--- config.mk ---
export PLATFORM = ihp-sg13g2
export DESIGN_NAME = pixel_arbiter_rr_flat
export DESIGN_NICKNAME = d
export VERILOG_FILES = /design/src/rtl/pixel_arbiter_rr_if.sv /design/src/rtl/pixel_arbiter_rr.sv /design/src/flat_wrapper.sv
export SDC_FILE = /design/constraint.sdc
export NUM_CORES = 1
export LEC_CHECK = 0
export ABC_AREA = 0
export BUFFER_PORTS_ARGS = -buffer_cell sg13g2_buf_2
export CORE_UTILIZATION = 58
export CTS_CLUSTER_SIZE = 7
export DETAILED_ROUTE_END_ITERATION = 16
export PLACE_DENSITY = 0.89
export SKIP_LAST_GASP = 1
export SLEW_MARGIN = 20
export SYNTH_ARGS = -nofsm -noshare
export SYNTH_HDL_FRONTEND = slang
export SYNTH_SLANG_ARGS = --single-unit
--- constraint.sdc ---
create_clock -name clk -period 3.45 [get_ports clk]
set_input_delay 0.1725 -clock clk [delete_from_list [all_inputs] [get_ports clk]]
set_output_delay 0.1725 -clock clk [all_outputs]
set_load 0.05 [all_outputs]
--- src/rtl/pixel_arbiter_rr_if.sv ---
// pixel_arbiter_rr_if: iterator, SRAM write port and HPS handshake bundle for the round-robin pixel arbiter
interface pixel_arbiter_rr_if #(
    parameter int N_ITER = 6,
    parameter int ADDR_W = 32,
    parameter int DATA_W = 8
);
    logic                     key_start;
    logic                     hps_reset;
    logic [N_ITER-1:0]        iter_req;
    logic [N_ITER-1:0]        iter_done;
    logic [N_ITER*ADDR_W-1:0] iter_addr;
    logic [N_ITER*DATA_W-1:0] iter_color;
    logic [N_ITER-1:0]        iter_ack;
    logic                     iter_start;
    logic [ADDR_W-1:0]        sram_addr;
    logic [DATA_W-1:0]        sram_writedata;
    logic                     sram_write;
    logic                     hps_done;
    logic                     hps_send_done;
    logic [31:0]              hps_send_timer;
    logic [31:0]              pixel_count;

    // Arbiter side: consumes requests, drives SRAM writes, acks and HPS status
    modport master (
        input  key_start, hps_reset, iter_req, iter_done, iter_addr, iter_color,
        output iter_ack, iter_start, sram_addr, sram_writedata, sram_write,
               hps_done, hps_send_done, hps_send_timer, pixel_count
    );

    // Environment side: iterators, pushbutton, HPS and SRAM
    modport slave (
        output key_start, hps_reset, iter_req, iter_done, iter_addr, iter_color,
        input  iter_ack, iter_start, sram_addr, sram_writedata, sram_write,
               hps_done, hps_send_done, hps_send_timer, pixel_count
    );
endinterface

--- src/rtl/pixel_arbiter_rr.sv ---
// pixel_arbiter_rr: round-robin arbiter from N Mandelbrot iterators onto the VGA SRAM write port
module pixel_arbiter_rr #(
    parameter int N_ITER       = 6,
    parameter int ADDR_W       = 32,
    parameter int DATA_W       = 8,
    parameter int TICKS_PER_MS = 50000
) (
    input logic                clk,
    input logic                reset,
    pixel_arbiter_rr_if.master bus_io
);
    localparam int PW = (N_ITER > 1) ? $clog2(N_ITER) : 1;
    localparam logic [N_ITER-1:0] ONE = N_ITER'(1);
    localparam logic [31:0] TICK_MAX = 32'(TICKS_PER_MS - 1);
    localparam logic [31:0] LAST_CH = 32'(N_ITER - 1);

    typedef enum logic [2:0] {IDLE, START, ARM, ARB, ACK, DONE} state_t;

    state_t            state_q;
    logic [PW-1:0]     ptr_q;
    logic [PW-1:0]     gnt_d;
    logic [PW-1:0]     idx;
    logic [31:0]       tick_q;
    logic [31:0]       ms_q;
    logic [31:0]       pix_q;
    logic [31:0]       timer_q;
    logic              start_q;
    logic              write_q;
    logic              done_q;
    logic              send_done_q;
    logic [N_ITER-1:0] ack_q;
    logic [ADDR_W-1:0] addr_q;
    logic [DATA_W-1:0] data_q;
    logic              run;
    logic [ADDR_W-1:0] addr_a [N_ITER];
    logic [DATA_W-1:0] data_a [N_ITER];

    for (genvar i = 0; i < N_ITER; i++) begin : g_unpack
        assign addr_a[i] = bus_io.iter_addr[i*ADDR_W +: ADDR_W];
        assign data_a[i] = bus_io.iter_color[i*DATA_W +: DATA_W];
    end

    assign run = (state_q == ARB) || (state_q == ACK);

    // First requester at or after the pointer; descending scan lets the smallest offset win
    always_comb begin
        gnt_d = ptr_q;
        idx = ptr_q;
        for (int k = N_ITER - 1; k >= 0; k--) begin
            idx = PW'((32'(ptr_q) + 32'(k)) % 32'(N_ITER));
            if (bus_io.iter_req[idx]) gnt_d = idx;
        end
    end

    // Frame FSM with registered outputs; an HPS restart overrides every state
    always_ff @(posedge clk or negedge reset) begin
        if (!reset) begin
            state_q     <= IDLE;
            ptr_q       <= '0;
            tick_q      <= '0;
            ms_q        <= '0;
            pix_q       <= '0;
            timer_q     <= '0;
            start_q     <= 1'b0;
            write_q     <= 1'b0;
            done_q      <= 1'b0;
            send_done_q <= 1'b0;
            ack_q       <= '0;
            addr_q      <= '0;
            data_q      <= '0;
        end else begin
            done_q  <= bus_io.hps_reset;
            start_q <= 1'b0;
            write_q <= 1'b0;
            ack_q   <= '0;
            if (run) begin
                tick_q <= (tick_q == TICK_MAX) ? '0 : tick_q + 1'b1;
                if (tick_q == TICK_MAX && ms_q != '1) ms_q <= ms_q + 1'b1;
            end
            if (bus_io.hps_reset) begin
                state_q     <= START;
                send_done_q <= 1'b0;
            end else begin
                case (state_q)
                    IDLE: if (!bus_io.key_start) state_q <= START;
                    START: begin
                        start_q     <= 1'b1;
                        tick_q      <= '0;
                        ms_q        <= '0;
                        pix_q       <= '0;
                        send_done_q <= 1'b0;
                        state_q     <= ARM;
                    end
                    ARM: state_q <= ARB;
                    ARB: begin
                        if (|bus_io.iter_req) begin
                            write_q <= 1'b1;
                            ack_q   <= ONE << gnt_d;
                            addr_q  <= addr_a[gnt_d];
                            data_q  <= data_a[gnt_d];
                            pix_q   <= pix_q + 1'b1;
                            ptr_q   <= (32'(gnt_d) == LAST_CH) ? '0 : gnt_d + 1'b1;
                            state_q <= ACK;
                        end else if (&bus_io.iter_done) begin
                            state_q <= DONE;
                        end
                    end
                    ACK: state_q <= ARB;
                    DONE: begin
                        timer_q     <= ms_q;
                        send_done_q <= 1'b1;
                        if (!bus_io.key_start) state_q <= START;
                    end
                    default: state_q <= IDLE;
                endcase
            end
        end
    end

    assign bus_io.iter_ack       = ack_q;
    assign bus_io.iter_start     = start_q;
    assign bus_io.sram_addr      = addr_q;
    assign bus_io.sram_writedata = data_q;
    assign bus_io.sram_write     = write_q;
    assign bus_io.hps_done       = done_q;
    assign bus_io.hps_send_done  = send_done_q;
    assign bus_io.hps_send_timer = timer_q;
    assign bus_io.pixel_count    = pix_q;
endmodule
--- src/flat_wrapper.sv ---
// flat-port wrapper written by rule: the top's interface ports become plain ports
module pixel_arbiter_rr_flat 
#(
    parameter int N_ITER       = 6,
    parameter int ADDR_W       = 32,
    parameter int DATA_W       = 8,
    parameter int TICKS_PER_MS = 50000
)
  (clk, reset, bus_io_key_start, bus_io_hps_reset, bus_io_iter_req, bus_io_iter_done, bus_io_iter_addr, bus_io_iter_color, bus_io_iter_ack, bus_io_iter_start, bus_io_sram_addr, bus_io_sram_writedata, bus_io_sram_write, bus_io_hps_done, bus_io_hps_send_done, bus_io_hps_send_timer, bus_io_pixel_count);
  pixel_arbiter_rr_if #(.N_ITER(N_ITER), .ADDR_W(ADDR_W), .DATA_W(DATA_W)) bus_io_i ();
  input logic clk;
  input logic reset;
  input wire logic [$bits(bus_io_i.key_start)-1:0] bus_io_key_start;
  input wire logic [$bits(bus_io_i.hps_reset)-1:0] bus_io_hps_reset;
  input wire logic [$bits(bus_io_i.iter_req)-1:0] bus_io_iter_req;
  input wire logic [$bits(bus_io_i.iter_done)-1:0] bus_io_iter_done;
  input wire logic [$bits(bus_io_i.iter_addr)-1:0] bus_io_iter_addr;
  input wire logic [$bits(bus_io_i.iter_color)-1:0] bus_io_iter_color;
  output wire logic [$bits(bus_io_i.iter_ack)-1:0] bus_io_iter_ack;
  output wire logic [$bits(bus_io_i.iter_start)-1:0] bus_io_iter_start;
  output wire logic [$bits(bus_io_i.sram_addr)-1:0] bus_io_sram_addr;
  output wire logic [$bits(bus_io_i.sram_writedata)-1:0] bus_io_sram_writedata;
  output wire logic [$bits(bus_io_i.sram_write)-1:0] bus_io_sram_write;
  output wire logic [$bits(bus_io_i.hps_done)-1:0] bus_io_hps_done;
  output wire logic [$bits(bus_io_i.hps_send_done)-1:0] bus_io_hps_send_done;
  output wire logic [$bits(bus_io_i.hps_send_timer)-1:0] bus_io_hps_send_timer;
  output wire logic [$bits(bus_io_i.pixel_count)-1:0] bus_io_pixel_count;
  assign bus_io_i.key_start = bus_io_key_start;
  assign bus_io_i.hps_reset = bus_io_hps_reset;
  assign bus_io_i.iter_req = bus_io_iter_req;
  assign bus_io_i.iter_done = bus_io_iter_done;
  assign bus_io_i.iter_addr = bus_io_iter_addr;
  assign bus_io_i.iter_color = bus_io_iter_color;
  assign bus_io_iter_ack = bus_io_i.iter_ack;
  assign bus_io_iter_start = bus_io_i.iter_start;
  assign bus_io_sram_addr = bus_io_i.sram_addr;
  assign bus_io_sram_writedata = bus_io_i.sram_writedata;
  assign bus_io_sram_write = bus_io_i.sram_write;
  assign bus_io_hps_done = bus_io_i.hps_done;
  assign bus_io_hps_send_done = bus_io_i.hps_send_done;
  assign bus_io_hps_send_timer = bus_io_i.hps_send_timer;
  assign bus_io_pixel_count = bus_io_i.pixel_count;
  pixel_arbiter_rr #(.N_ITER(N_ITER), .ADDR_W(ADDR_W), .DATA_W(DATA_W), .TICKS_PER_MS(TICKS_PER_MS)) u_core (.clk(clk), .reset(reset), .bus_io(bus_io_i));
endmodule
--- ihp-sg13g2_excerpts/config.mk ---
# Some lines of ihp-sg13g2/config.mk
# The design's config.mk overrides what is set with ?=.
export DONT_USE_CELLS += \
sg13g2_lgcp_1 \
sg13g2_sighold \
sg13g2_slgcp_1 \
sg13g2_dfrbp_2
export IO_PLACER_V ?= Metal2
export IO_PLACER_H ?= Metal3
export CORE_MARGIN ?= 17.5
export PLACE_DENSITY ?= 0.65
export MIN_ROUTING_LAYER    ?= Metal2
export MAX_ROUTING_LAYER    ?= Metal5
--- ihp-sg13g2_excerpts/tech.lef ---
# Some lines of ihp-sg13g2/lef/sg13g2_tech.lef
LAYER Metal2
  TYPE ROUTING ;
  DIRECTION VERTICAL ;
  PITCH 0.48 ;
  WIDTH 0.20 ;
END Metal2
LAYER Metal3
  TYPE ROUTING ;
  DIRECTION HORIZONTAL ;
  PITCH 0.42 ;
  WIDTH 0.20 ;
END Metal3
LAYER Metal4
  TYPE ROUTING ;
  DIRECTION VERTICAL ;
  PITCH 0.48 ;
  WIDTH 0.20 ;
END Metal4
LAYER Metal5
  TYPE ROUTING ;
  DIRECTION HORIZONTAL ;
  PITCH 0.42 ;
  WIDTH 0.20 ;
END Metal5
# Some lines of ihp-sg13g2/lef/sg13g2_stdcell.lef
SITE CoreSite
  CLASS CORE ;
  SIZE 0.48 BY 3.78 ;
END CoreSite
--- ihp-sg13g2_excerpts/setRC.tcl ---
# Some lines of ihp-sg13g2/setRC.tcl
# kohm/um and pF/um, for estimates until the routed wires are extracted.
set_layer_rc -layer Metal2 -resistance 2.53519E-03 -capacitance 1.69121E-04
set_layer_rc -layer Metal3 -resistance 1.54329E-03 -capacitance 1.82832E-04
set_layer_rc -layer Metal4 -resistance 6.31424E-04 -capacitance 1.66454E-04
set_layer_rc -layer Metal5 -resistance 6.84051E-04 -capacitance 8.57431E-05
set_wire_rc -signal -resistance 2.07259E-03 -capacitance 1.73072E-04
set_wire_rc -clock -resistance 2.48603E-03 -capacitance 1.44812E-04
--- ihp-sg13g2_excerpts/cells.lib ---
/* Excerpt of the cell library that the flow read, with its values unchanged. It holds, for a
   selection of cell families, the type with the most total area after synthesis of the first run.
   Some cells of the worst setup path after synthesis of the first run are included. Some of that
   path's arcs have their delay table, in full. Other cells, attributes and tables are omitted. */
/* ihp-sg13g2/lib/sg13g2_stdcell_typ_1p20V_25C.lib */
library (sg13g2_stdcell_typ_1p20V_25C) {
  delay_model : table_lookup;
  capacitive_load_unit (1,pf);
  leakage_power_unit : "1pW";
  time_unit : "1ns";
  voltage_unit : "1V";
  nom_temperature : 25;
  nom_voltage : 1.2;
  operating_conditions (sg13g2_stdcell_typ_1p20V_25C) {
    process : 1;
    temperature : 25;
    voltage : 1.2;
  }
  lu_table_template (TIMING_DELAY_7x7ds1) {
    variable_1 : input_net_transition;
    variable_2 : total_output_net_capacitance;
  }
  cell (sg13g2_buf_2) {
    area : 9.072;
    pin (X) {
      direction : "output";
      function : "A";
      timing () {
        related_pin : "A";
        timing_sense : positive_unate;
        timing_type : combinational;
        cell_rise (TIMING_DELAY_7x7ds1) {
          index_1 ("0.0186, 0.0966, 0.174, 0.3294, 0.6408, 1.263, 2.5074");
          index_2 ("0.001, 0.0468, 0.078, 0.1296, 0.216, 0.36, 0.6");
          values ( \
            "0.0560683, 0.126202, 0.169967, 0.241918, 0.362315, 0.562233, 0.895548", \
            "0.0935084, 0.164723, 0.20844, 0.280341, 0.400506, 0.601202, 0.934418", \
            "0.117733, 0.190429, 0.234213, 0.306203, 0.42641, 0.626761, 0.960431", \
            "0.152792, 0.229717, 0.272788, 0.344359, 0.46425, 0.664215, 0.997503", \
            "0.200937, 0.287749, 0.330368, 0.401223, 0.520785, 0.719891, 1.05289", \
            "0.26609, 0.368462, 0.411913, 0.48229, 0.601108, 0.800279, 1.13212", \
            "0.354724, 0.48041, 0.528316, 0.600564, 0.719995, 0.917843, 1.24889" \
          );
        }
      }
    }
    pin (A) {
      direction : "input";
      capacitance : 0.00261926;
    }
  }
  cell (sg13g2_dfrbpq_1) {
    area : 48.9888;
    cell_leakage_power : 510.516;
    pin (Q) {
      direction : "output";
      function : "IQ";
    }
    pin (CLK) {
      direction : "input";
      capacitance : 0.00276968;
    }
    pin (D) {
      direction : "input";
      capacitance : 0.00141962;
    }
    pin (RESET_B) {
      direction : "input";
      capacitance : 0.00508666;
    }
    ff (IQ,IQN) {
      clear : "RESET_B'";
      clocked_on : "CLK";
      next_state : "D";
    }
  }
  cell (sg13g2_mux4_1) {
    area : 38.1024;
    cell_leakage_power : 464.975;
    pin (X) {
      direction : "output";
      function : "(A0*(!S0*!S1))+(A1*(S0*!S1))+(A2*(!S0*S1))+(A3*(S0*S1))";
    }
    pin (A0) {
      direction : "input";
      capacitance : 0.0027824;
    }
    pin (A1) {
      direction : "input";
      capacitance : 0.00275974;
    }
    pin (A2) {
      direction : "input";
      capacitance : 0.00278105;
    }
    pin (A3) {
      direction : "input";
      capacitance : 0.00284281;
    }
    pin (S0) {
      direction : "input";
      capacitance : 0.00824878;
    }
    pin (S1) {
      direction : "input";
      capacitance : 0.00501805;
    }
  }
  cell (sg13g2_nor2_1) {
    area : 7.2576;
    cell_leakage_power : 82.9235;
    pin (Y) {
      direction : "output";
      function : "!(A+B)";
    }
    pin (A) {
      direction : "input";
      capacitance : 0.00304068;
    }
    pin (B) {
      direction : "input";
      capacitance : 0.00291906;
    }
  }
  cell (sg13g2_o21ai_1) {
    area : 9.072;
    cell_leakage_power : 126.64;
    pin (Y) {
      direction : "output";
      function : "!((A1+A2)*B1)";
      timing () {
        related_pin : "A2";
        timing_sense : negative_unate;
        timing_type : combinational;
        cell_rise (TIMING_DELAY_7x7ds1) {
          index_1 ("0.0186, 0.0966, 0.174, 0.3294, 0.6408, 1.263, 2.5074");
          index_2 ("0.001, 0.0234, 0.039, 0.0648, 0.108, 0.18, 0.3");
          values ( \
            "0.0584838, 0.216364, 0.323736, 0.501108, 0.797254, 1.29094, 2.11355", \
            "0.0878974, 0.251992, 0.359716, 0.537206, 0.834034, 1.32767, 2.1505", \
            "0.108542, 0.286795, 0.394957, 0.572486, 0.869307, 1.3633, 2.186", \
            "0.138326, 0.351492, 0.466028, 0.646014, 0.942668, 1.43697, 2.25916", \
            "0.182284, 0.454787, 0.590403, 0.787454, 1.09313, 1.58775, 2.4096", \
            "0.246029, 0.602823, 0.773941, 1.01491, 1.36082, 1.8818, 2.7062", \
            "0.341258, 0.812032, 1.03885, 1.34698, 1.78162, 2.39048, 3.28783" \
          );
        }
      }
    }
    pin (A1) {
      direction : "input";
      capacitance : 0.00337155;
    }
    pin (A2) {
      direction : "input";
      capacitance : 0.0033406;
    }
    pin (B1) {
      direction : "input";
      capacitance : 0.00320963;
    }
  }
}
==> Cells and area after synthesis of the first run, for the excerpt's cell types <==
{ "synth_cells_by_type": {"columns": ["cell", "count", "area_um2"], "rows": [
  ["dfrbpq_1", 184, 9013.9],
  ["mux4_1", 41, 1562.2],
  ["nor2_1", 152, 1103.2],
  ["o21ai_1", 97, 880.0],
  ["buf_2", 27, 244.9],
  ["other types (34)", 719, 7010.9],
  ["total", 1220, 19815.1]
]} }

==> Cell delays on the worst setup path before layout of the first run <==
OpenSTA, ideal clock, no wires.
{ "synth_launch": {"path_type": "flip-flop to flip-flop", "launch_clock_arrival_ns": 0.0000} }
{ "synth_arcs": {"columns": ["cell", "arc", "edges", "in_slew_ns", "fanout", "load_pF", "cell_delay_ns"], "rows": [
  ["dfrbpq_1", "CLK to Q", "rise to rise", 0.0000, 6, 0.0646, 0.3272],
  ["and3_2", "B to X", "rise to rise", 0.2683, 4, 0.0119, 0.2261],
  ["and3_1", "C to X", "rise to rise", 0.0579, 1, 0.0027, 0.1232],
  ["buf_2", "A to X", "rise to rise", 0.0381, 6, 0.0175, 0.0908],
  ["nand4_1", "D to Y", "rise to fall", 0.0476, 1, 0.0022, 0.1024],
  ["buf_1", "A to X", "fall to fall", 0.1025, 5, 0.0173, 0.1283],
  ["nor4_2", "A to Y", "fall to rise", 0.0632, 3, 0.0093, 0.1756],
  ["nand3_1", "C to Y", "rise to fall", 0.1466, 3, 0.0082, 0.1412],
  ["nor4_1", "B to Y", "fall to rise", 0.1278, 3, 0.0097, 0.2478],
  ["a21oi_1", "A2 to Y", "rise to fall", 0.2289, 1, 0.0032, 0.1129],
  ["o21ai_1", "A2 to Y", "fall to rise", 0.0809, 1, 0.0033, 0.0987],
  ["o21ai_1", "B1 to Y", "rise to fall", 0.0780, 1, 0.0014, 0.0484]
]} }
{ "synth_path_end": {"t_arrival_ns": 1.8226, "required_time_ns": 3.3276, "setup_slack_ns": 1.5050} }

==> impl_metrics.env, run 1 <==
export IMPL_nNetsFinal=1943
export IMPL_fin_crit_ns=3.08
export IMPL_cts_root_buffer="buf_8"
export IMPL_cp_data_arrival_time_ns=3.31
export IMPL_busiest_layer="Metal2"
export IMPL_die_x_um=220
export IMPL_max_freq_mhz=325
export IMPL_pin_count=370
export IMPL_grt_max_degree=17
export IMPL_end_kind="flop"
export IMPL_fillerInstances=1230
export IMPL_synth_warnings=1
export IMPL_metal3_usage_pct=23.0
export IMPL_antenna_found_initial=0
export IMPL_drc_errors=0
export IMPL_hp_class="in -> reg"
export IMPL_grt_use_metal2_pct=36.3
export IMPL_cts_tree="built"
export IMPL_worstSetupStartpointType="flop"
export IMPL_synth_top_area_share_pct=45.5
export IMPL_gr_usage_metal4_pct=2.35
export IMPL_hold_viol=0
export IMPL_synthCells=1220
export IMPL_nWellTaps=0
export IMPL_crit_fanout=8
export IMPL_drive_gt1_share_pct=25.5
export IMPL_dr_pass1_iters=5
export IMPL_cpMostUsedCell="buf_1"
export IMPL_yosysSeqAreaShare_pct=45.5
export IMPL_port_buffers=369
export IMPL_vias=11600
export IMPL_max_stage_delay_ns=0.37
export IMPL_violations="max-fanout violations"
export IMPL_path_class="reg -> reg"
export IMPL_yosys_area_top_type="dfrbpq_1"
export IMPL_slew_violations=0
export IMPL_syn_to_final_growth_pct=26.6
export IMPL_num_rows=48
export IMPL_clock_skew_final_ns=0.0140
export IMPL_max_vdd_ir_drop_v=0.00517
export IMPL_drv_cap=0
export IMPL_path_cells="buf_1, buf_1, nor2b_1, buf_1, a221oi_1, nand3_1, a221oi_1, a21oi_2, nor2_2, buf_1, buf_1, mux4_1, o21ai_1"
export IMPL_required_ns=3.68
export IMPL_synth_area_um2=19800
export IMPL_initial_core_util_pct=59.3
export IMPL_ctsHtreeMaxLevel=5
export IMPL_grt_pass1_wl_mm=83.0
export IMPL_avgViaCountPerCell=6.86
export IMPL_post_drt_wl_per_cell_um=34.1
export IMPL_yosysUniqueCellTypes=39
export IMPL_synth_area_leaders="dfrbpq_1 (45%), mux4_1 (7.9%), nor2_1 (5.6%)"
export IMPL_clk_latency_ns=0.37
export IMPL_setup_violations_final=0
export IMPL_worst_pin_slew_ns=0.586
export IMPL_cts_sinks=184
export IMPL_leakage_nw=746
export IMPL_dr_first_iter_drc_count=1182
export IMPL_ctsLongestPathBuffers=3
export IMPL_drv_fanout=1
export IMPL_fin_setup_tns_ns=0
export IMPL_dpl_worst_slack_ns=0.550
export IMPL_grt_usage_pct=15.0
export IMPL_post_cts_repair_setup_buffers=0
export IMPL_wl_mm=57.7
export IMPL_rsz0062_at_grt="no"
export IMPL_startpoint="u_core.ptr_q[2]$_DFFE_PN0P_"
export IMPL_die_h_um=220
export IMPL_clk_pin_slew_ns=0.03
export IMPL_slowest_stage="buf_1"
export IMPL_min_from="bus_io_iter_color[38]"
export IMPL_place_gp_congestion=0.698
export IMPL_syn_avg_cell_area_um2=16.2
export IMPL_ant_nets=0
export IMPL_slew_headroom_pct=76.6
export IMPL_p_per_area_nw_per_um2=355
export IMPL_syn_nets=1476
export IMPL_grt_overflow_total=0
export IMPL_coreArea_um2=33400
export IMPL_rr_startpoint="u_core.ptr_q[2]$_DFFE_PN0P_"
export IMPL_final_period_utilization_pct=89.2
export IMPL_cts_buffers=49
export IMPL_n_antenna_cell=0
export IMPL_place_hpwl_mm=41.0
export IMPL_grt_pass1_vias=11200
export IMPL_fin_ws_ns=0.374
export IMPL_dieArea_um2=48300
export IMPL_status="finished with violations"
export IMPL_ys_ff_latch=184
[layer usage]
layer   wire length, um  share of wire [%]
Metal2            26100                 45
Metal3            25100                 43
Metal4             6350                 11
Metal5              210               0.36
[critical path: cells and delay by family, from the launching register on]
kind / cells / cell delay (ns)
AND/OR/NAND/NOR: 3 / 0.44
buffers and inverters: 5 / 1.07
AO/OA/AOI/OAI: 4 / 0.92
flip-flops: 1 / 0.23
multiplexers: 1 / 0.28
[what timing repair did]
action	CTS	global route
resized for setup	0	0
hold endpoints to repair	24	1
hold buffers	23	1
[cells in the final DEF (no fill, tap or decap), types with 2 or more instances in the layout]
cell type | synthesis | final
xor2_1 | 38 | 38
nor4_2 | 4 | 4
nand2_1 | 69 | 69
a22oi_1 | 47 | 47
buf_1 | 60 | 116
nor2_1 | 152 | 152
xnor2_1 | 36 | 36
o21ai_1 | 97 | 97
nor4_1 | 13 | 13
nor2b_1 | 15 | 15
buf_2 | 27 | 371
a21o_1 | 4 | 4
and4_1 | 12 | 12
a21oi_1 | 69 | 69
a221oi_1 | 12 | 12
nor3_1 | 18 | 18
dfrbpq_1 | 184 | 184
buf_16 | 2 | 16
buf_8 | 2 | 33
nand2b_1 | 15 | 15
mux4_1 | 41 | 41
inv_1 | 154 | 162
a21oi_2 | 2 | 2
nand3b_1 | 4 | 4
and2_1 | 13 | 13
dlygate4sd3_1 | 0 | 24
and3_1 | 8 | 8
mux2_1 | 35 | 35
nand3_1 | 45 | 45
nand4_1 | 26 | 26
or2_1 | 4 | 4
[path summary, 6_finish.rpt]
check / endpoint / slack [ns] / depth (start not counted)
worst min register to register: u_core.bus_io.hps_send_timer[0]$_DFFE_PN0P_ / 0.29 / 2
max in group asynchronous: u_core.tick_q[15]$_DFF_PN0_ / 2.40 / 5
worst max-delay path: u_core.bus_io.sram_addr[2]$_DFFE_PN0P_ / 0.37 / 13
worst min-delay path: u_core.bus_io.sram_writedata[6]$_DFFE_PN0P_ / 0.01 / 3
min in group asynchronous: u_core.bus_io.hps_send_timer[16]$_DFFE_PN0P_ / 0.06 / 1
worst max register to register: u_core.bus_io.sram_addr[2]$_DFFE_PN0P_ / 0.37 / 13
[Yosys cell counts (all sizes together)]
library cell,instances
xor2,38
and2,13
nand4,26
nor2b,16
o21ai,97
a21o,4
nand3,45
a21oi,71
nor2,153
inv,154
mux2,35
buf,95
nand2,70
nor3,19
and4,12
or4,1
or2,4
xnor2,36
dfrbpq,184
a22oi,47
nor4,17
mux4,41
a221oi,12
nand3b,4
nand2b,16
or3,1
and3,9
[registers in the layout, indices dropped and copies added (netlist names)]
name	flops
u_core.bus_io.hps_done	1
u_core.bus_io.hps_send_done	1
u_core.bus_io.hps_send_timer	32
u_core.bus_io.iter_ack	6
u_core.bus_io.iter_start	1
u_core.bus_io.pixel_count	32
u_core.bus_io.sram_addr	32
u_core.bus_io.sram_write	1
u_core.bus_io.sram_writedata	8
u_core.ms_q	32
u_core.ptr_q	3
u_core.state_q	3
u_core.tick_q	32
[per-stage QoR]
step | cells | total power, mW | hold WS [ns] | cell area (um^2) | utilization [%]
after floorplan | 1220 | 6.02 | 0.205 | 19800 | -
after global placement | 1612 | 6.55 | 0.273 | 23100 | 69.2
after detailed placement | 1612 | 6.62 | 0.278 | 23100 | 69.2
after CTS | 1692 | 8.68 | 0.000336 | 25100 | 75.0
after global routing | 1693 | 9.14 | 0.000590 | 25100 | 75.0
final | 1693 | 8.90 | 0.0146 | 25100 | 75.0
[layout make-up]
type	count	area, um^2	area share, %
Multi-Input combinational cell	787	9090	36.2
Sequential cell	184	9010	35.9
Timing Repair Buffer	511	4600	18.3
Clock buffer	49	1500	6.00
Inverter	154	838	3.34
Clock inverter	8	43.5	0.174
[cell families (layout without fill, tap and decap cells)]
logic type                Yosys count  after routing  synth area share [%]
AOI/OAI and AO/OA                 231            231                  11.5
xor gates and xnor gates           74             74                  5.42
buffers and inverters             249            722                  8.65
DFF                               184            184                  45.5
muxes                              76             76                  11.1
and+or+nand+nor                   406            406                  17.9
[where the power goes]
part,internal (mW),switching (mW)
Sequential,3.31,0.150
Combinational,1.55,1.83
Clock,1.38,0.683
Total,6.24,2.66
No activity file was read; power rests on OpenSTA's default activity.
==> run 2, diff against run 1 <==
--- a/config.mk
+++ b/config.mk
@@ -9,6 +9,5 @@
 export BUFFER_PORTS_ARGS = -buffer_cell sg13g2_buf_2
-export CORE_UTILIZATION = 58
+export CORE_UTILIZATION = 30
 export CTS_CLUSTER_SIZE = 7
 export DETAILED_ROUTE_END_ITERATION = 16
-export PLACE_DENSITY = 0.89
 export SKIP_LAST_GASP = 1
==> constraint.sdc (replaced) <==
create_clock -name clk -period 3.45 [get_ports clk]
set_input_delay 0.8625 -clock clk [delete_from_list [all_inputs] [get_ports clk]]
set_output_delay 0.8625 -clock clk [all_outputs]
set_load 0.05 [all_outputs]
==> run 2 against run 1 <==
The flow still finishes with violations (max-fanout violations). Sequential cell count unchanged. Count of clock-buffer cells in the layout unchanged. First-iteration DRC count down 46%. Clock skew down 0.0044 ns. Combinational power down 4%. Via count down 13%. Critical path type unchanged. Largest cell class unchanged.
==> impl_metrics.env, run 2 (synthesis results as in run 1) <==
export IMPL_ff_latch_area_um2=9010
export IMPL_fin_crit_ns=2.76
export IMPL_clock_skew_final_ns=0.00962
export IMPL_hold_buffers=0
export IMPL_worstSetupStartpointType="flop"
export IMPL_ctsHtreeMaxLevel=5
export IMPL_port_buffers=369
export IMPL_max_stage_delay_ns=0.32
export IMPL_avgViaCountPerCell=6.03
export IMPL_grt_usage_pct=7.91
export IMPL_slowest_stage="a221oi_1"
export IMPL_cts_repair_resized=0
export IMPL_drc_errors=0
export IMPL_ant_nets=0
export IMPL_slew_violations=0
export IMPL_place_hpwl_mm=42.8
export IMPL_drv_cap=0
export IMPL_post_cts_repair_setup_buffers=0
export IMPL_die_x_um=292
export IMPL_dr_first_iter_drc_count=642
export IMPL_hold_viol=0
export IMPL_syn_to_final_growth_pct=25.1
export IMPL_cts_buffers=49
export IMPL_fin_ws_ns=0.692
export IMPL_hp_class="reg -> reg"
export IMPL_dr_pass1_iters=5
export IMPL_post_dp_cell_area_um2=23200
export IMPL_end_kind="flop"
export IMPL_grt_max_degree=17
export IMPL_status="finished with violations"
export IMPL_wl_metal2_mm=24.4
export IMPL_multi_input_area_um2=9090
export IMPL_post_drt_wl_per_cell_um=31.1
export IMPL_cpMostUsedCell="buf_1"
export IMPL_dpl_worst_slack_ns=0.405
export IMPL_die_h_um=292
export IMPL_cts_sinks=184
export IMPL_violations="max-fanout violations"
export IMPL_setup_violations_final=0
export IMPL_clk_latency_ns=0.38
export IMPL_place_gp_congestion=0.651
export IMPL_metal3_length_mm=26.1
export IMPL_vias=10100
export IMPL_coreArea_um2=64900
export IMPL_wl_mm=52.2
export IMPL_cp_data_arrival_time_ns=3.00
export IMPL_antenna_found_initial=0
export IMPL_nNetsFinal=1929
export IMPL_path_cells="buf_1, buf_1, nor2b_1, nand2_1, o21ai_1, a21oi_2, a221oi_1, a21oi_2, nor2_2, buf_2, buf_1, mux4_1, o21ai_1"
export IMPL_worst_pin_slew_ns=0.580
export IMPL_pin_count=370
export IMPL_clk_pin_slew_ns=0.03
export IMPL_wl_metal4_mm=1.66
export IMPL_drive_gt1_share_pct=26.0
export IMPL_slew_headroom_pct=76.9
export IMPL_grt_overflow_total=0
export IMPL_dieArea_um2=85300
export IMPL_rsz0062_at_grt="no"
export IMPL_final_common_cell="buf_2"
export IMPL_cts_tree="built"
export IMPL_final_period_utilization_pct=79.9
export IMPL_leakage_nw=2660
export IMPL_grt_pass1_wl_mm=78.4
export IMPL_max_freq_mhz=363
export IMPL_num_rows=67
export IMPL_whs_ns=0.285
export IMPL_path_class="reg -> reg"
export IMPL_ctsLongestPathBuffers=3
export IMPL_n_antenna_cell=0
export IMPL_cts_root_buffer="buf_8"
export IMPL_nWellTaps=0
export IMPL_grt_pass1_vias=10800
export IMPL_p_per_area_nw_per_um2=354
export IMPL_crit_fanout=8
export IMPL_max_vdd_ir_drop_v=0.00544
export IMPL_fillerInstances=4044
export IMPL_drv_fanout=1
export IMPL_hold_depth=2
export IMPL_final_cell_mix="buf_2 (375), dfrbpq_1 (184), inv_1 (162)"
export IMPL_fin_area_um2=24800
export IMPL_initial_core_util_pct=30.5
export IMPL_fin_setup_tns_ns=0
export IMPL_reg2reg_depth=13
export IMPL_required_ns=3.69
-- run 2: changes by cell type in the layout (fill, tap and decap cells not counted) --
| cell | before | now |
|---|---|---|
| dlygate4sd3_1 | 24 | 0 |
| buf_1 | 116 | 121 |
| buf_2 | 371 | 375 |
| buf_4 | 0 | 1 |
-- run 2: final cells by class --
class	instances	share of cell area (%)
sequential	184	36.4
inverter	154	3.38
clock inverter	8	0.176
multi-input combinational	787	36.7
clock buffer	49	6.07
timing repair buffer	497	17.3
-- run 2: power by group --
group / switching [mW] / total [mW] / internal (mW)
clock network: 0.714 / 2.10 / 1.38
logic: 1.68 / 3.23 / 1.55
registers: 0.145 / 3.45 / 3.31
-- run 2: routing by layer --
metal   track usage [%]  vias to the layer above  share of wire [%]
Metal5                0                        -             0.0077
Metal4            0.281                        2                3.2
Metal3             14.2                      221                 50
Metal2             17.4                     4669                 47
Metal1                -                     5237                  -
-- run 2: critical path, delay by kind of cell, from the launching register on --
family	cells	cell delay, ns
buffers and inverters	4	0.71
flip-flops	1	0.23
AND/OR/NAND/NOR	3	0.69
multiplexers	1	0.15
AO/OA/AOI/OAI	5	0.85
-- run 2: path summary, 6_finish.rpt --
| path | from | endpoint | slack (ns) |
|---|---|---|---|
| max reg2reg | u_core.ptr_q[0]$_DFFE_PN0P_ | u_core.bus_io.sram_addr[4]$_DFFE_PN0P_ | 0.69 |
| min | u_core.bus_io.hps_send_timer[2]$_DFFE_PN0P_ | u_core.bus_io.hps_send_timer[2]$_DFFE_PN0P_ | 0.28 |
| max in group asynchronous | reset | u_core.bus_io.pixel_count[1]$_DFFE_PN0P_ | 1.93 |
| min in group asynchronous | reset | u_core.ms_q[19]$_DFF_PN0_ | 0.75 |
| min reg2reg | u_core.bus_io.hps_send_timer[2]$_DFFE_PN0P_ | u_core.bus_io.hps_send_timer[2]$_DFFE_PN0P_ | 0.28 |
| max | u_core.ptr_q[0]$_DFFE_PN0P_ | u_core.bus_io.sram_addr[4]$_DFFE_PN0P_ | 0.69 |
-- run 2: through the flow --
| stage | total power [mW] | utilization [%] | std cells |
|---|---|---|---|
| floorplan | 6.02 | - | 1220 |
| global placement | 6.66 | 35.8 | 1622 |
| detailed placement | 6.70 | 35.8 | 1622 |
| CTS | 8.81 | 38.2 | 1679 |
| global route | 9.15 | 38.2 | 1679 |
| finish | 8.78 | 38.2 | 1679 |
==> run 3, diff against run 2 <==
Clock period 3.45 ns to 2.71 ns, I/O delays scaled along.
==> run 3 against run 2 <==
The flow still finishes with violations (max-fanout violations). Critical path type unchanged. Critical path depth decreased by 1. Largest cell class unchanged. Highest routed layer unchanged. Core utilization increased by 0.15 points. Critical endpoint is now u_core.bus_io.sram_writedata[6]$_DFFE_PN0P_. Count of clock-buffer cells in the layout unchanged. Combinational power increased by 30%.
==> impl_metrics.env, run 3 (synthesis results as in run 1) <==
export IMPL_status="finished with violations"
export IMPL_violations="max-fanout violations"
export IMPL_grt_pass1_vias=10800
export IMPL_hold_viol=0
export IMPL_nNetsFinal=1932
export IMPL_drv_cap=0
export IMPL_port_buffers=369
export IMPL_metal3_length_mm=26.0
export IMPL_syn_to_final_growth_pct=25.5
export IMPL_wl_mm=51.9
export IMPL_num_rows=67
export IMPL_cts_buffers=49
export IMPL_p_per_area_nw_per_um2=453
export IMPL_coreArea_um2=64900
export IMPL_slew_violations=0
export IMPL_drv_fanout=1
export IMPL_fin_cells=1682
export IMPL_cts_repair_resized=0
export IMPL_numPlacedInstances=1625
export IMPL_grt_usage_pct=7.84
export IMPL_crit_fanout=8
export IMPL_antenna_found_initial=0
export IMPL_final_common_cell="buf_2"
export IMPL_wl_metal2_mm=24.7
export IMPL_die_x_um=292
export IMPL_clock_skew_final_ns=0.0135
export IMPL_wl_metal4_mm=1.30
export IMPL_drc_errors=0
export IMPL_final_cell_mix="buf_2 (388), dfrbpq_1 (184), inv_1 (162)"
export IMPL_ctsLongestPathBuffers=3
export IMPL_max_freq_mhz=399
export IMPL_cts_tree="built"
export IMPL_hp_class="reg -> reg"
export IMPL_clk_latency_ns=0.38
export IMPL_dieArea_um2=85300
export IMPL_n_antenna_cell=0
export IMPL_p_sw_mw=3.26
export IMPL_seqPwrFrac_pct=39.0
export IMPL_sw_frac_of_total_pct=29.0
export IMPL_path_class="reg -> reg"
export IMPL_ant_nets=0
export IMPL_post_drt_wl_per_cell_um=30.9
export IMPL_worstSetupStartpointType="flop"
export IMPL_vias=10200
export IMPL_slew_headroom_pct=83.6
export IMPL_pin_count=370
export IMPL_initial_core_util_pct=30.5
export IMPL_ctsHtreeMaxLevel=5
export IMPL_avgViaCountPerCell=6.05
export IMPL_required_ns=2.96
export IMPL_p_clk_share_pct=23.6
export IMPL_nWellTaps=0
export IMPL_grt_overflow_total=0
export IMPL_max_vdd_ir_drop_v=0.00961
export IMPL_cts_root_buffer="buf_8"
export IMPL_place_hpwl_mm=42.6
export IMPL_final_period_utilization_pct=92.5
export IMPL_setup_violations_final=0
export IMPL_worst_pin_slew_ns=0.412
export IMPL_dr_first_iter_drc_count=641
export IMPL_place_gp_congestion=0.643
export IMPL_fin_setup_tns_ns=0
export IMPL_post_cts_repair_setup_buffers=0
export IMPL_clk_pin_slew_ns=0.03
export IMPL_fin_crit_ns=2.51
export IMPL_grt_pass1_wl_mm=77.4
export IMPL_dr_pass1_iters=4
export IMPL_hold_buffers=0
export IMPL_cp_data_arrival_time_ns=2.75
export IMPL_rsz0062_at_grt="no"
export IMPL_leakage_nw=2650
export IMPL_end_kind="flop"
export IMPL_pwr_share_comb_pct=37.4
export IMPL_grt_max_degree=17
export IMPL_cts_sinks=184
export IMPL_power_internal_mw=8.00
export IMPL_die_h_um=292
export IMPL_drive_gt1_share_pct=26.9
==> run 3: cell count changes in the layout (fill, tap and decap cells not counted) <==
cell   before  now
buf_1     121  108
buf_2     375  388
buf_8      33   36
==> run 3: critical path, cell delays in order (launching register included) <==
cell,delay (ns)
dfrbpq_1,0.23
buf_2,0.16
nor2b_1,0.32
nand2_1,0.13
o21ai_1,0.18
a21oi_2,0.07
a221oi_1,0.36
a21oi_2,0.18
nor2_2,0.11
buf_8,0.10
buf_1,0.16
mux4_1,0.28
o21ai_1,0.09
==> run 3: layout make-up <==
cell class | instances | area, um^2
Fill cell | 4054 | 40000
Clock buffer | 49 | 1500
Timing Repair Buffer | 500 | 4390
Sequential cell | 184 | 9010
Clock inverter | 8 | 43.5
Inverter | 154 | 838
Multi-Input combinational cell | 787 | 9090
==> run 3: power groups by stage <==
stage	Clock, mW	Combinational (mW)	Sequential (mW)
after floorplan	0	2.76	4.90
after global placement	0	4.14	4.42
after detailed placement	0	4.19	4.42
after CTS	2.70	4.19	4.39
after global routing	2.83	4.47	4.42
final	2.66	4.21	4.39
==> run 3: path summary, 6_finish.rpt <==
kind	start	endpoint	slack, ns	depth (start not counted)
max	u_core.ptr_q[2]$_DFFE_PN0P_	u_core.bus_io.sram_writedata[6]$_DFFE_PN0P_	0.20	12
min	u_core.bus_io.hps_send_timer[8]$_DFFE_PN0P_	u_core.bus_io.hps_send_timer[8]$_DFFE_PN0P_	0.28	2
max in group asynchronous	reset	u_core.state_q[2]$_DFFE_PN0P_	1.46	5
min reg2reg	u_core.bus_io.hps_send_timer[8]$_DFFE_PN0P_	u_core.bus_io.hps_send_timer[8]$_DFFE_PN0P_	0.28	2
max reg2reg	u_core.ptr_q[2]$_DFFE_PN0P_	u_core.bus_io.sram_writedata[6]$_DFFE_PN0P_	0.20	12
min in group asynchronous	reset	u_core.bus_io.hps_send_timer[25]$_DFFE_PN0P_	0.58	1
==> run 3: metal layers <==
layer / vias to the layer above / global-route usage (%) / part of all wire, %
Metal5: - / 0 / 0.0077
Metal3: 211 / 14.0 / 50
Metal1: 5243 / - / -
Metal2: 4719 / 17.5 / 48
Metal4: 2 / 0.140 / 2.5
==> run 3: metrics by stage <==
stage | setup slack (ns) | hold WS [ns] | cell area, um^2 | power [mW] | util (%)
after global routing | 0.0141 | 0.294 | 24900 | 11.7 | 38.3
final | 0.203 | 0.279 | 24900 | 11.3 | 38.3
after global placement | 0.0644 | 0.274 | 23300 | 8.56 | 35.9
after detailed placement | 0.00912 | 0.275 | 23300 | 8.61 | 35.9
after floorplan | 0.390 | 0.273 | 19800 | 7.66 | -
after CTS | 0.227 | 0.285 | 24900 | 11.3 | 38.3
